<file path="config.mk">
export PLATFORM = ihp-sg13g2
export DESIGN_NAME = ternary_sampler
export DESIGN_NICKNAME = d
export VERILOG_FILES = /design/src/rtl/ternary_sampler.sv
export SDC_FILE = /design/constraint.sdc
export NUM_CORES = 1
export LEC_CHECK = 0
export BUFFER_PORTS_ARGS = -buffer_cell sg13g2_buf_2
export CAP_MARGIN = 25
export CORE_ASPECT_RATIO = 1.2
export CORE_UTILIZATION = 49
export DETAILED_ROUTE_END_ITERATION = 8
export PLACE_DENSITY_LB_ADDON = 0.08
export SETUP_SLACK_MARGIN = 0.2
export SLEW_MARGIN = 20
export SYNTH_ARGS = -nofsm -noshare
export SYNTH_HDL_FRONTEND = slang
export SYNTH_SLANG_ARGS = --single-unit
</file>
<file path="constraint.sdc">
create_clock -name clk -period 1.6 [get_ports clk]
set_clock_uncertainty 0.2 [all_clocks]
set_input_delay 0 -clock clk [delete_from_list [all_inputs] [get_ports clk]]
set_output_delay 0 -clock clk [all_outputs]
set_load 0.005 [all_outputs]
</file>
<file path="src/rtl/ternary_sampler.sv">
// Ternary coefficient sampler: pulls coin words, slices them LSB-first into bytes
// and emits byte mod 3 as a 2-bit ternary coefficient per index, last index forced to 0.
module ternary_sampler #(
    parameter int N      = 701,
    parameter int COIN_W = 256,
    parameter int IDX_W  = 10
) (
    input  logic              clk,
    input  logic              rst,
    input  logic              start,
    input  logic [COIN_W-1:0] coins,
    input  logic              coins_valid,
    output logic              coins_ready,
    output logic [1:0]        coef_out,
    output logic [IDX_W-1:0]  coef_idx,
    output logic              coef_valid,
    input  logic              coef_ready,
    output logic              busy,
    output logic              done,
    output logic [2:0]        dbg_state
);

    // Handshakes: a word/coefficient moves on a rising edge where valid and ready
    // are both high. coins_ready and coef_valid decode from the state register only,
    // so they never depend on the partner's inputs and are never high together.

    localparam int BYTES = COIN_W / 8;
    localparam int BC_W  = (BYTES > 1) ? $clog2(BYTES) : 1;
    localparam logic [IDX_W-1:0] LAST_SAMPLED = IDX_W'(N - 2);
    localparam logic [IDX_W-1:0] IDX_ONE      = IDX_W'(1);
    localparam logic [BC_W-1:0]  LAST_BYTE    = BC_W'(BYTES - 1);
    localparam logic [BC_W-1:0]  BC_ONE       = BC_W'(1);

    typedef enum logic [2:0] {
        S_IDLE = 3'd0,
        S_LOAD = 3'd1,
        S_EMIT = 3'd2,
        S_LAST = 3'd3,
        S_DONE = 3'd4
    } state_t;

    state_t            state, state_n;
    logic [IDX_W-1:0]  idx;
    logic [BC_W-1:0]   byte_cnt;
    logic [COIN_W-1:0] shreg;
    logic [1:0]        byte_coef;

    // Residue mod 3 by folding base-4 digits (4 = 1 mod 3) until the sum is <= 4.
    function automatic logic [1:0] mod3(input logic [7:0] b);
        logic [3:0] s4;
        logic [2:0] s3;
        logic [2:0] s2;
        logic [2:0] r;
        s4 = {2'b00, b[7:6]} + {2'b00, b[5:4]} + {2'b00, b[3:2]} + {2'b00, b[1:0]};
        s3 = {1'b0, s4[3:2]} + {1'b0, s4[1:0]};
        s2 = {2'b00, s3[2]} + {1'b0, s3[1:0]};
        r  = (s2 >= 3'd3) ? (s2 - 3'd3) : s2;
        return r[1:0];
    endfunction

    assign byte_coef = mod3(shreg[7:0]);
    assign coef_idx  = idx;
    assign dbg_state = state;

    always_ff @(posedge clk or negedge rst) begin
        if (!rst) begin
            state <= S_IDLE;
        end else begin
            state <= state_n;
        end
    end

    always_comb begin
        state_n     = state;
        coins_ready = 1'b0;
        coef_valid  = 1'b0;
        coef_out    = 2'b00;
        busy        = 1'b1;
        done        = 1'b0;
        case (state)
            S_IDLE: begin
                busy = 1'b0;
                if (start) state_n = S_LOAD;
            end
            S_LOAD: begin
                coins_ready = 1'b1;
                if (coins_valid) state_n = S_EMIT;
            end
            S_EMIT: begin
                coef_valid = 1'b1;
                coef_out   = byte_coef;
                if (coef_ready) begin
                    if (idx == LAST_SAMPLED) begin
                        state_n = S_LAST;
                    end else if (byte_cnt == LAST_BYTE) begin
                        state_n = S_LOAD;
                    end
                end
            end
            S_LAST: begin
                coef_valid = 1'b1;
                if (coef_ready) state_n = S_DONE;
            end
            S_DONE: begin
                done    = 1'b1;
                state_n = S_IDLE;
            end
            default: begin
                state_n = S_IDLE;
            end
        endcase
    end

    // In LAST, idx already holds N-1 from the final EMIT increment.
    always_ff @(posedge clk or negedge rst) begin
        if (!rst) begin
            idx      <= '0;
            byte_cnt <= '0;
            shreg    <= '0;
        end else begin
            case (state)
                S_IDLE: begin
                    if (start) idx <= '0;
                end
                S_LOAD: begin
                    if (coins_valid) begin
                        shreg    <= coins;
                        byte_cnt <= '0;
                    end
                end
                S_EMIT: begin
                    if (coef_ready) begin
                        idx      <= idx + IDX_ONE;
                        byte_cnt <= byte_cnt + BC_ONE;
                        shreg    <= shreg >> 8;
                    end
                end
                default: begin
                end
            endcase
        end
    end

endmodule
</file>
==> reports/results.ini, run 1 <==
[final_layout]
layout_commonest_cell=buf_2
fin_nets=2768
fillCellCount=1835
final_cell_mix=buf_2, o21ai_1, dfrbpq_1
diodes=0
final_util_pct=80.5
drive_gt1_share_pct=27.9
area_growth_pct=62.0
final_area_um2=42100

[power]
swShare_pct=28.2
p_switching_mw=11.2
p_leak_nw=1150
p_per_area_nw_per_um2=947
power_frac_seq_pct=37.2
combPwrFrac_pct=47.2
ir_drop_mv=24.1
clkPwrFrac_pct=15.6
power.internal_mw=28.6

[flow_run]
maxCapViolations=0

[worst_setup_path]
worstSetupPathType=reg -> out
path_cells=xnor2_1, xnor2_1, buf_1, a22oi_1, o21ai_1, a221oi_1, a221oi_1, nor4_2, buf_2
cp.required_ns=1.40
slowest_stage=dfrbpq_1
arrival_ns=1.70
max_stage_delay_ns=0.19
cp-end-kind=output port
critPathMaxFanout=5
cp-start-kind=flop

[timing]
rsz0062_at_grt=yes
finalCritPeriodShare_pct=119
hold_viol=0
worst_pin_slew_ns=0.297
slew_violations=0
holdWs_ns=0.0757
fin_setup_tns_ns=-0.636
drv_fanout=0
period_minus_slack_ns=1.90
setup_viol=7
max_freq_ghz=0.527
final_critical_path_setup_slack_ns=-0.296
max-slew-margin-rel_pct=88.2

[logic_synthesis]
synth-seq-cells=274
syn_avg_cell_area_um2=15.7
synth_area_leaders=dfrbpq_1, o21ai_1, a21oi_1
synth_cells=1656
yosysWarnings=1
synth_top_cell_by_area=dfrbpq_1
synth_area_um2=26000
synth_top_area_share_pct=51.7
syn_nets=1917
yosysUniqueCellTypes=33
synth-seq-area-share_pct=51.7

[routing]
drt-metal2-wl_mm=39.1
routed_via_density=6.09
wl_metal3_mm=29.4
wl_per_cell_um=28.7
drc=0
firstDrtPassIters=5
drtAntennaViolNets=0
vias=15300
wirelength_mm=72.1
drt_iter0_drc=1258
wl_metal4_mm=3.57

[status]
status=finished with violations
violations=setup timing

[grt]
grt_max_degree=9
antenna_found_initial=0
busiest_layer=Metal2
grtUsagemetal2_pct=33.7
gr-total-overflow=0
grt_usage_pct=12.8
grt_pass1_vias=15200
grt_use_metal4_pct=0.572
grt.metal3_usage_pct=18.7
grt_pass1_wl_mm=106

[clock_network]
clockBufferDepth=3
cts-root-buf=buf_8
clk_latency_ns=0.31
cts_sinks=274
cts.htree.levels=3
cts_made_buffers=44
cts.clk_slew.worst_paths_ns=0.03
tritoncts=built

[floorplan]
taps=0
die_h_um=287
placementRows=66
dieArea_um2=70400
initial_core_util_pct=49.7
die_x_um=245
core_area_um2=52300
io_pins=280

[hold_path]
hold_class=in -> reg

[placement]
hpwl_mm=47.7
port-buffer-count=279
placedInstanceArea_um2=29800
place_congestion=0.537

==> synth_stat cells <==
cell type  count
nand2b_2       1
buf_2         52
and3_1         4
a221oi_1       6
nor4_1         8
nand4_1        4
o21ai_1      277
buf_1         44
nor2_2         2
a22oi_1       19
nand2b_1       5
a21oi_1      267
nand2_2        2
and2_1       253
xor2_1         2
nor2_1        31
inv_1         23
or3_1          4
xnor2_1        9
inv_4          1
mux2_1         9
a21o_1         8
nor4_2         1
nor3_1        23
dfrbpq_1     274
buf_8         15
nand2_1      267
buf_4         27
mux2_2         1
or2_1          2
nand3b_1       1
nand3_1       13
buf_16         1
==> power groups by stage <==
| stage | Combinational [mW] | Sequential, mW | Clock, mW |
|---|---|---|---|
| floorplan | 7.51 | 14.3 | 0 |
| global placement | 10.2 | 14.7 | 0 |
| detailed placement | 10.4 | 14.7 | 0 |
| CTS | 16.5 | 14.7 | 6.24 |
| global route | 20.1 | 15.0 | 6.48 |
| finish | 18.8 | 14.8 | 6.22 |
==> flip-flops by register name, indices dropped and copies added, names as in the netlist <==
name	count
shreg	256
coef_idx	10
dbg_state	3
byte_cnt	5
==> per-stage QoR <==
| step | std cells | setup WS, ns | power, mW |
|---|---|---|---|
| 2_1_floorplan | 1656 | 0.196 | 21.8 |
| 3_3_place_gp | 2113 | 0.0246 | 24.9 |
| 3_5_place_dp | 2119 | -0.230 | 25.1 |
| 4_1_cts | 2486 | -0.282 | 37.4 |
| 5_1_grt | 2511 | -0.410 | 41.6 |
| 6_report | 2511 | -0.296 | 39.9 |
==> worst max-delay path, delay by kind of cell, from the launching register on <==
kind | cells | cell delay, ns
buffers and inverters | 2 | 0.22
flip-flops | 1 | 0.19
XOR/XNOR | 2 | 0.31
AO/OA/AOI/OAI | 4 | 0.51
AND/OR/NAND/NOR | 1 | 0.17
==> cells by family after synthesis <==
kind of cell	count (synthesis)	share of synthesized area (%)
buf+inv	163	6.61
mux	10	0.705
xor+xnor	11	0.614
compound gates	577	20.5
flops	274	51.7
simple gates	621	19.9
==> metal layers <==
metal	vias to the layer above	share of wire, %
Metal1	7573	-
Metal3	562	41
Metal4	4	5.0
Metal2	7142	54
Metal5	-	0.012
==> final cells by class <==
type / instances / area [µm²] / area share [%]
sequential: 274 / 13400 / 31.9
inverter: 24 / 138 / 0.328
multi-input combinational: 1219 / 11400 / 27.0
timing repair buffer: 944 / 15100 / 35.9
clock buffer: 50 / 2070 / 4.92
==> path summary, 6_finish.rpt <==
path	endpoint	slack [ns]	cells after the start	start
max	coef_out[0]	-0.30	9	shreg[3]
min	shreg[252]	0.08	4	coins[252]
max reg2reg	dbg_state[1]	-0.06	16	dbg_state[0]
max in group asynchronous	shreg[6]	0.37	5	rst
min in group asynchronous	shreg[137]	0.29	3	rst
min reg2reg	shreg[84]	0.08	2	shreg[84]
==> what timing repair did <==
item | CTS | global route
pin swaps | 168 | 120
gates cloned | 0 | 0
setup buffers | 57 | 25
hold endpoints to repair | 279 | 0
resized for setup | 401 | 157
endpoints found under the setup margin | 259 | 271
hold buffers | 260 | 0
(Power assumes the default switching activity.)
==> run 2, diff against run 1 <==
==> constraint.sdc (replaced) <==
create_clock -name clk -period 2.3 [get_ports clk]
set_clock_uncertainty 0.2 [all_clocks]
set_input_delay 0 -clock clk [delete_from_list [all_inputs] [get_ports clk]]
set_output_delay 0 -clock clk [all_outputs]
set_load 0.005 [all_outputs]
==> run 2 against run 1 <==
  * The run now ends clean
  * Cell count down 5.2%
  * Setup slack better by 0.66 ns
  * Wire length shrank 12%
  * Critical endpoint is now coef_out[1]
==> reports/results.ini, run 2 (same netlist as run 1, synthesis figures left out) <==
[hold_path]
min_from=coins[253]  ; was coins[252]
hold_class=in -> reg  ; unchanged

[grt]
grt_max_degree=9  ; unchanged
grt_usage_pct=11.7  ; was 12.8%
grt_pass1_vias=14300  ; was 15200
gr-total-overflow=0  ; unchanged
grt_pass1_wl_mm=97.6  ; was 106 mm
antenna_found_initial=0  ; unchanged

[final_layout]
final_util_pct=67.6  ; was 80.5%
area_growth_pct=36.2  ; was 62.0%
drive_gt1_share_pct=15.4  ; was 27.9%
diodes=0  ; unchanged
fin_nets=2638  ; was 2768
regMostFlops=shreg  ; unchanged
layout_commonest_cell=buf_2  ; unchanged
final_cell_mix=buf_2, o21ai_1, dfrbpq_1  ; unchanged
fillCellCount=2511  ; was 1835
largest_reg_flops=256  ; unchanged

[routing]
drc=0  ; unchanged
drt-metal2-wl_mm=33.8  ; was 39.1 mm
drtAntennaViolNets=0  ; unchanged
vias=14200  ; was 15300
wl_metal3_mm=27.2  ; was 29.4 mm
wl_per_cell_um=26.8  ; was 28.7 µm
firstDrtPassIters=4  ; was 5
drt_iter0_drc=967  ; was 1258
routed_via_density=5.94  ; was 6.09
wl_metal4_mm=2.75  ; was 3.57 mm
wirelength_mm=63.7  ; was 72.1 mm

[placement]
port-buffer-count=279  ; unchanged
hpwl_mm=46.0  ; was 47.7 mm
place_congestion=0.551  ; was 0.537

[power]
p_per_area_nw_per_um2=613  ; was 947 nW/µm²
p_leak_nw=1350  ; was 1150 nW
ir_drop_mv=16.9  ; was 24.1 mV

[clock_network]
cts_made_buffers=44  ; unchanged
cts.clk_slew.worst_paths_ns=0.02  ; was 0.03 ns
cts_sinks=274  ; unchanged
clockBufferDepth=3  ; unchanged
clk_latency_ns=0.31  ; about the same
tritoncts=built  ; unchanged
cts-root-buf=buf_8  ; unchanged
cts.htree.levels=3  ; unchanged

[timing]
hold_viol=0  ; unchanged
finalCritPeriodShare_pct=84.0
max_freq_ghz=0.517
rsz0062_at_grt=yes  ; unchanged
fin_setup_tns_ns=0  ; was -0.636 ns
worst_pin_slew_ns=0.271  ; was 0.297 ns
max-slew-margin-rel_pct=89.2  ; was 88.2%
period_minus_slack_ns=1.93
slew_violations=0  ; unchanged
drv_fanout=0  ; unchanged
setup_viol=0  ; was 7

[worst_setup_path]
cp-end-kind=output port  ; unchanged
worstSetupPathType=reg -> out  ; unchanged
startpoint=shreg[2]  ; was shreg[3]
r2r_slack_ns=0.41  ; was -0.06 ns
reg2reg_depth=10  ; was 16
r2r-start=dbg_state[0]  ; unchanged
endpoint=coef_out[1]  ; was coef_out[0]
cp-start-kind=flop  ; unchanged
critPathMaxFanout=6  ; was 5
arrival_ns=1.73  ; was 1.70 ns
r2r-end=shreg[234]  ; was dbg_state[1]
cp.required_ns=2.10  ; was 1.40 ns

[floorplan]
placementRows=66  ; unchanged
initial_core_util_pct=49.7  ; unchanged
io_pins=280  ; unchanged
core_area_um2=52300  ; unchanged
die_h_um=287  ; unchanged
die_x_um=245  ; unchanged
taps=0  ; unchanged
dieArea_um2=70400  ; unchanged

[status]
status=finished, final reports clean  ; was finished with violations

[flow_run]
maxCapViolations=0  ; unchanged

[run 2: routing by layer]
| metal | share of wire [%] | global-route usage, % | vias to the layer above |
|---|---|---|---|
| Metal1 | - | - | 7274 |
| Metal2 | 53 | 30.4 | 6501 |
| Metal3 | 43 | 17.4 | 377 |
| Metal4 | 4.3 | 0.553 | 0 |
| Metal5 | 0 | 0 | - |
[run 2: final cells by class]
type	count	area, µm²	share of cell area [%]
multi-input combinational	1219	10900	30.7
sequential	274	13400	38.0
inverter	24	136	0.385
timing repair buffer	814	8890	25.1
clock buffer	50	2070	5.86
[run 2: per-stage QoR]
| stage | worst slack [ns] | hold WS, ns | total power [mW] | cell area (µm²) | instances |
|---|---|---|---|---|---|
| finish | 0.367 | 0.0746 | 21.7 | 35400 | 2381 |
| global placement | 0.493 | -0.00922 | 16.6 | 28900 | 2054 |
| detailed placement | 0.474 | -0.000432 | 16.8 | 28900 | 2054 |
| floorplan | 0.876 | -0.103 | 15.2 | 26000 | 1656 |
| CTS | 0.259 | 0.0255 | 21.6 | 35300 | 2376 |
| global route | 0.185 | 0.0458 | 22.9 | 35400 | 2381 |
[run 2: worst min path at each step]
stage | depth (start not counted) | to
2_1_floorplan | 0 | byte_cnt[0]
3_3_place_gp | 3 | shreg[253]
3_5_place_dp | 3 | shreg[254]
4_1_cts | 4 | shreg[254]
5_1_grt | 4 | shreg[253]
6_report | 4 | shreg[253]
[run 2: power by group]
| group | internal, mW | total, mW | switching (mW) |
|---|---|---|---|
| registers | 9.47 | 10.2 | 0.754 |
| clock network | 2.87 | 4.33 | 1.46 |
| logic | 2.93 | 7.14 | 4.20 |
[run 2: what timing repair did]
action,CTS,global route
endpoints found under the hold margin,292,0
hold buffers,262,0
setup buffers,10,5
pin swaps,4,2
setup endpoints to repair,2,2
resized for setup,0,7
[run 2: worst max-delay path, stage by stage, from the launching register on]
cell      delay (ns)
dfrbpq_1        0.27
xor2_1          0.23
xnor2_1         0.13
buf_2           0.12
buf_1           0.09
nor2_1          0.05
or3_1           0.15
a21oi_1         0.07
a221oi_1        0.05
a221oi_1        0.16
buf_2           0.11
==> run 3, diff against run 2 <==
==> constraint.sdc (replaced) <==
create_clock -name clk -period 1.7 [get_ports clk]
set_clock_uncertainty 0.2 [all_clocks]
set_input_delay 0 -clock clk [delete_from_list [all_inputs] [get_ports clk]]
set_output_delay 0 -clock clk [all_outputs]
set_load 0.005 [all_outputs]
==> run 3 against run 2 <==
  * The flow now finishes with violations (setup timing)
  * Clock power rose by 34%
  * Combinational power up 61%
  * Cell count is 1.3% higher
  * Critical path type unchanged
  * Clock-buffer cell count did not move
  * Utilization increased by 2.6 points
  * Global-route usage is 0.18 points higher
  * Largest cell class unchanged
  * Non-clock buffer count grew 31
  * Wire length rose by 2.3%
  * Register-to-register slack worse by 0.16 ns
==> reports/results.ini, run 3 (same netlist as run 1, synthesis figures left out) <==
[worst_setup_path]
slowest_stage=dfrbpq_2  ; was dfrbpq_1
crit_family=compound AO/OA/AOI/OAI gates  ; was XOR/XNOR gates
critPathMaxFanout=8  ; was 6
arrival_ns=1.63  ; was 1.73 ns
cp.required_ns=1.50  ; was 2.10 ns
cp-end-kind=output port  ; unchanged
worst-path-buf-inv=3  ; unchanged
cp-start-kind=flop  ; unchanged
max_stage_delay_ns=0.21  ; was 0.27 ns
path_cells=buf_4, buf_2, nor2_1, nand4_1, o21ai_1, a21oi_1, a22oi_1, nor2_1, a221oi_1, buf_2  ; was xor2_1, xnor2_1, buf_2, buf_1, nor2_1, or3_1, a21oi_1, a221oi_1, a221oi_1, buf_2
worstSetupPathType=reg -> out  ; unchanged

[timing]
max-slew-margin-rel_pct=89.7  ; was 89.2%
setup_viol=2  ; was 0
period_minus_slack_ns=1.83
slew_violations=0  ; unchanged
hold_viol=0  ; unchanged
drv_fanout=0  ; unchanged
finalCritPeriodShare_pct=108
rsz0062_at_grt=yes  ; unchanged
fin_setup_tns_ns=-0.250  ; was 0 ns
worst_pin_slew_ns=0.257  ; was 0.271 ns
holdWs_ns=0.0607  ; was 0.0746 ns
max_freq_ghz=0.546
final_critical_path_setup_slack_ns=-0.130  ; was 0.367 ns

[floorplan]
core_area_um2=52300  ; unchanged
io_pins=280  ; unchanged
initial_core_util_pct=49.7  ; unchanged
die_h_um=287  ; unchanged
dieArea_um2=70400  ; unchanged
placementRows=66  ; unchanged
die_x_um=245  ; unchanged
taps=0  ; unchanged

[hold_path]
hold_class=in -> reg  ; unchanged

[grt]
antenna_found_initial=0  ; unchanged
gr-total-overflow=0  ; unchanged
grt_usage_pct=11.9  ; was 11.7%
grt_pass1_wl_mm=98.9  ; was 97.6 mm
grt_max_degree=9  ; unchanged
grt_pass1_vias=14700  ; was 14300

[final_layout]
final_cells=2412  ; was 2381
largest_reg_flops=256  ; unchanged
diodes=0  ; unchanged
final_cell_mix=buf_2, o21ai_1, dfrbpq_1  ; unchanged
layout_commonest_cell=buf_2  ; unchanged
regMostFlops=shreg  ; unchanged
area_growth_pct=41.3  ; was 36.2%
final_util_pct=70.2  ; was 67.6%
final_area_um2=36700  ; was 35400 µm²
drive_gt1_share_pct=22.3  ; was 15.4%
fin_nets=2669  ; was 2638

[routing]
routed_via_density=5.96  ; was 5.94
drc=0  ; unchanged
drt_iter0_drc=915  ; was 967
vias=14400  ; was 14200
wirelength_mm=65.2  ; was 63.7 mm
wl_per_cell_um=27.0  ; was 26.8 µm
firstDrtPassIters=5  ; was 4
drtAntennaViolNets=0  ; unchanged

[power]
p_leak_nw=1310  ; was 1350 nW
report.power.total_mw=31.1  ; was 21.7 mW
p_per_area_nw_per_um2=847  ; was 613 nW/µm²
ir_drop_mv=14.5  ; was 16.9 mV

[clock_network]
cts.htree.levels=3  ; unchanged
cts_made_buffers=44  ; unchanged
cts_sinks=274  ; unchanged
tritoncts=built  ; unchanged
clk_latency_ns=0.31  ; about the same
cts.clk_slew.worst_paths_ns=0.03  ; was 0.02 ns
clockBufferDepth=3  ; unchanged
cts-root-buf=buf_8  ; unchanged

[flow_run]
maxCapViolations=0  ; unchanged

[placement]
hpwl_mm=46.8  ; was 46.0 mm
dp_cells=2080  ; was 2054
port-buffer-count=279  ; unchanged
placedInstanceArea_um2=29500  ; was 28900 µm²
post-place-ws_ns=0.0193  ; was 0.474 ns
place_congestion=0.546  ; was 0.551

[status]
violations=setup timing
status=finished with violations  ; was finished, final reports clean

-- run 3: cell types whose count changed in the layout (fill, tap and decap cells not counted), sizes merged --
| cell | before | now |
|---|---|---|
| dlygate4sd3 | 262 | 260 |
| buf | 602 | 635 |
-- run 3: power by group --
part	internal (mW)	switching (mW)
registers	12.8	0.954
logic	5.32	6.16
clock network	3.88	1.94
-- run 3: worst paths after layout --
kind / startpoint / end / slack (ns) / cells past startpoint
min reg2reg: shreg[58] / shreg[58] / 0.08 / 2
max reg2reg: dbg_state[2] / shreg[67] / 0.25 / 8
max: shreg[4] / coef_out[1] / -0.13 / 10
min: coins[253] / shreg[253] / 0.06 / 4
min in group asynchronous: rst / shreg[213] / 0.31 / 3
max in group asynchronous: rst / shreg[228] / 0.52 / 5
-- run 3: worst min-delay path: stages --
cell           delay, ns
dlygate4sd3_1       0.35
buf_2               0.07
a22oi_1             0.06
inv_1               0.03
-- run 3: cell type report --
type / instances / area [µm²]
Fill cell: 2396 / 15600
Sequential cell: 274 / 13400
Multi-Input combinational cell: 1219 / 11000
Timing Repair Buffer: 845 / 10100
Clock buffer: 50 / 2070
Inverter: 24 / 140
-- run 3: repair_timing --
action / 4_1_cts / 5_1_grt
pin swaps: 18 / 15
endpoints found under the setup margin: 250 / 237
hold buffers: 260 / 0
hold endpoints to repair: 286 / 0
setup buffers: 13 / 9
gates resized for setup: 48 / 131
-- run 3: metal layers --
metal	wire [µm]	vias up	part of all wire (%)	GRT usage, %
Metal2	34800	6624	53	30.5
Metal1	-	7340	-	-
Metal3	27400	408	42	17.8
Metal4	2960	0	4.5	0.735
Metal5	0	-	0	0
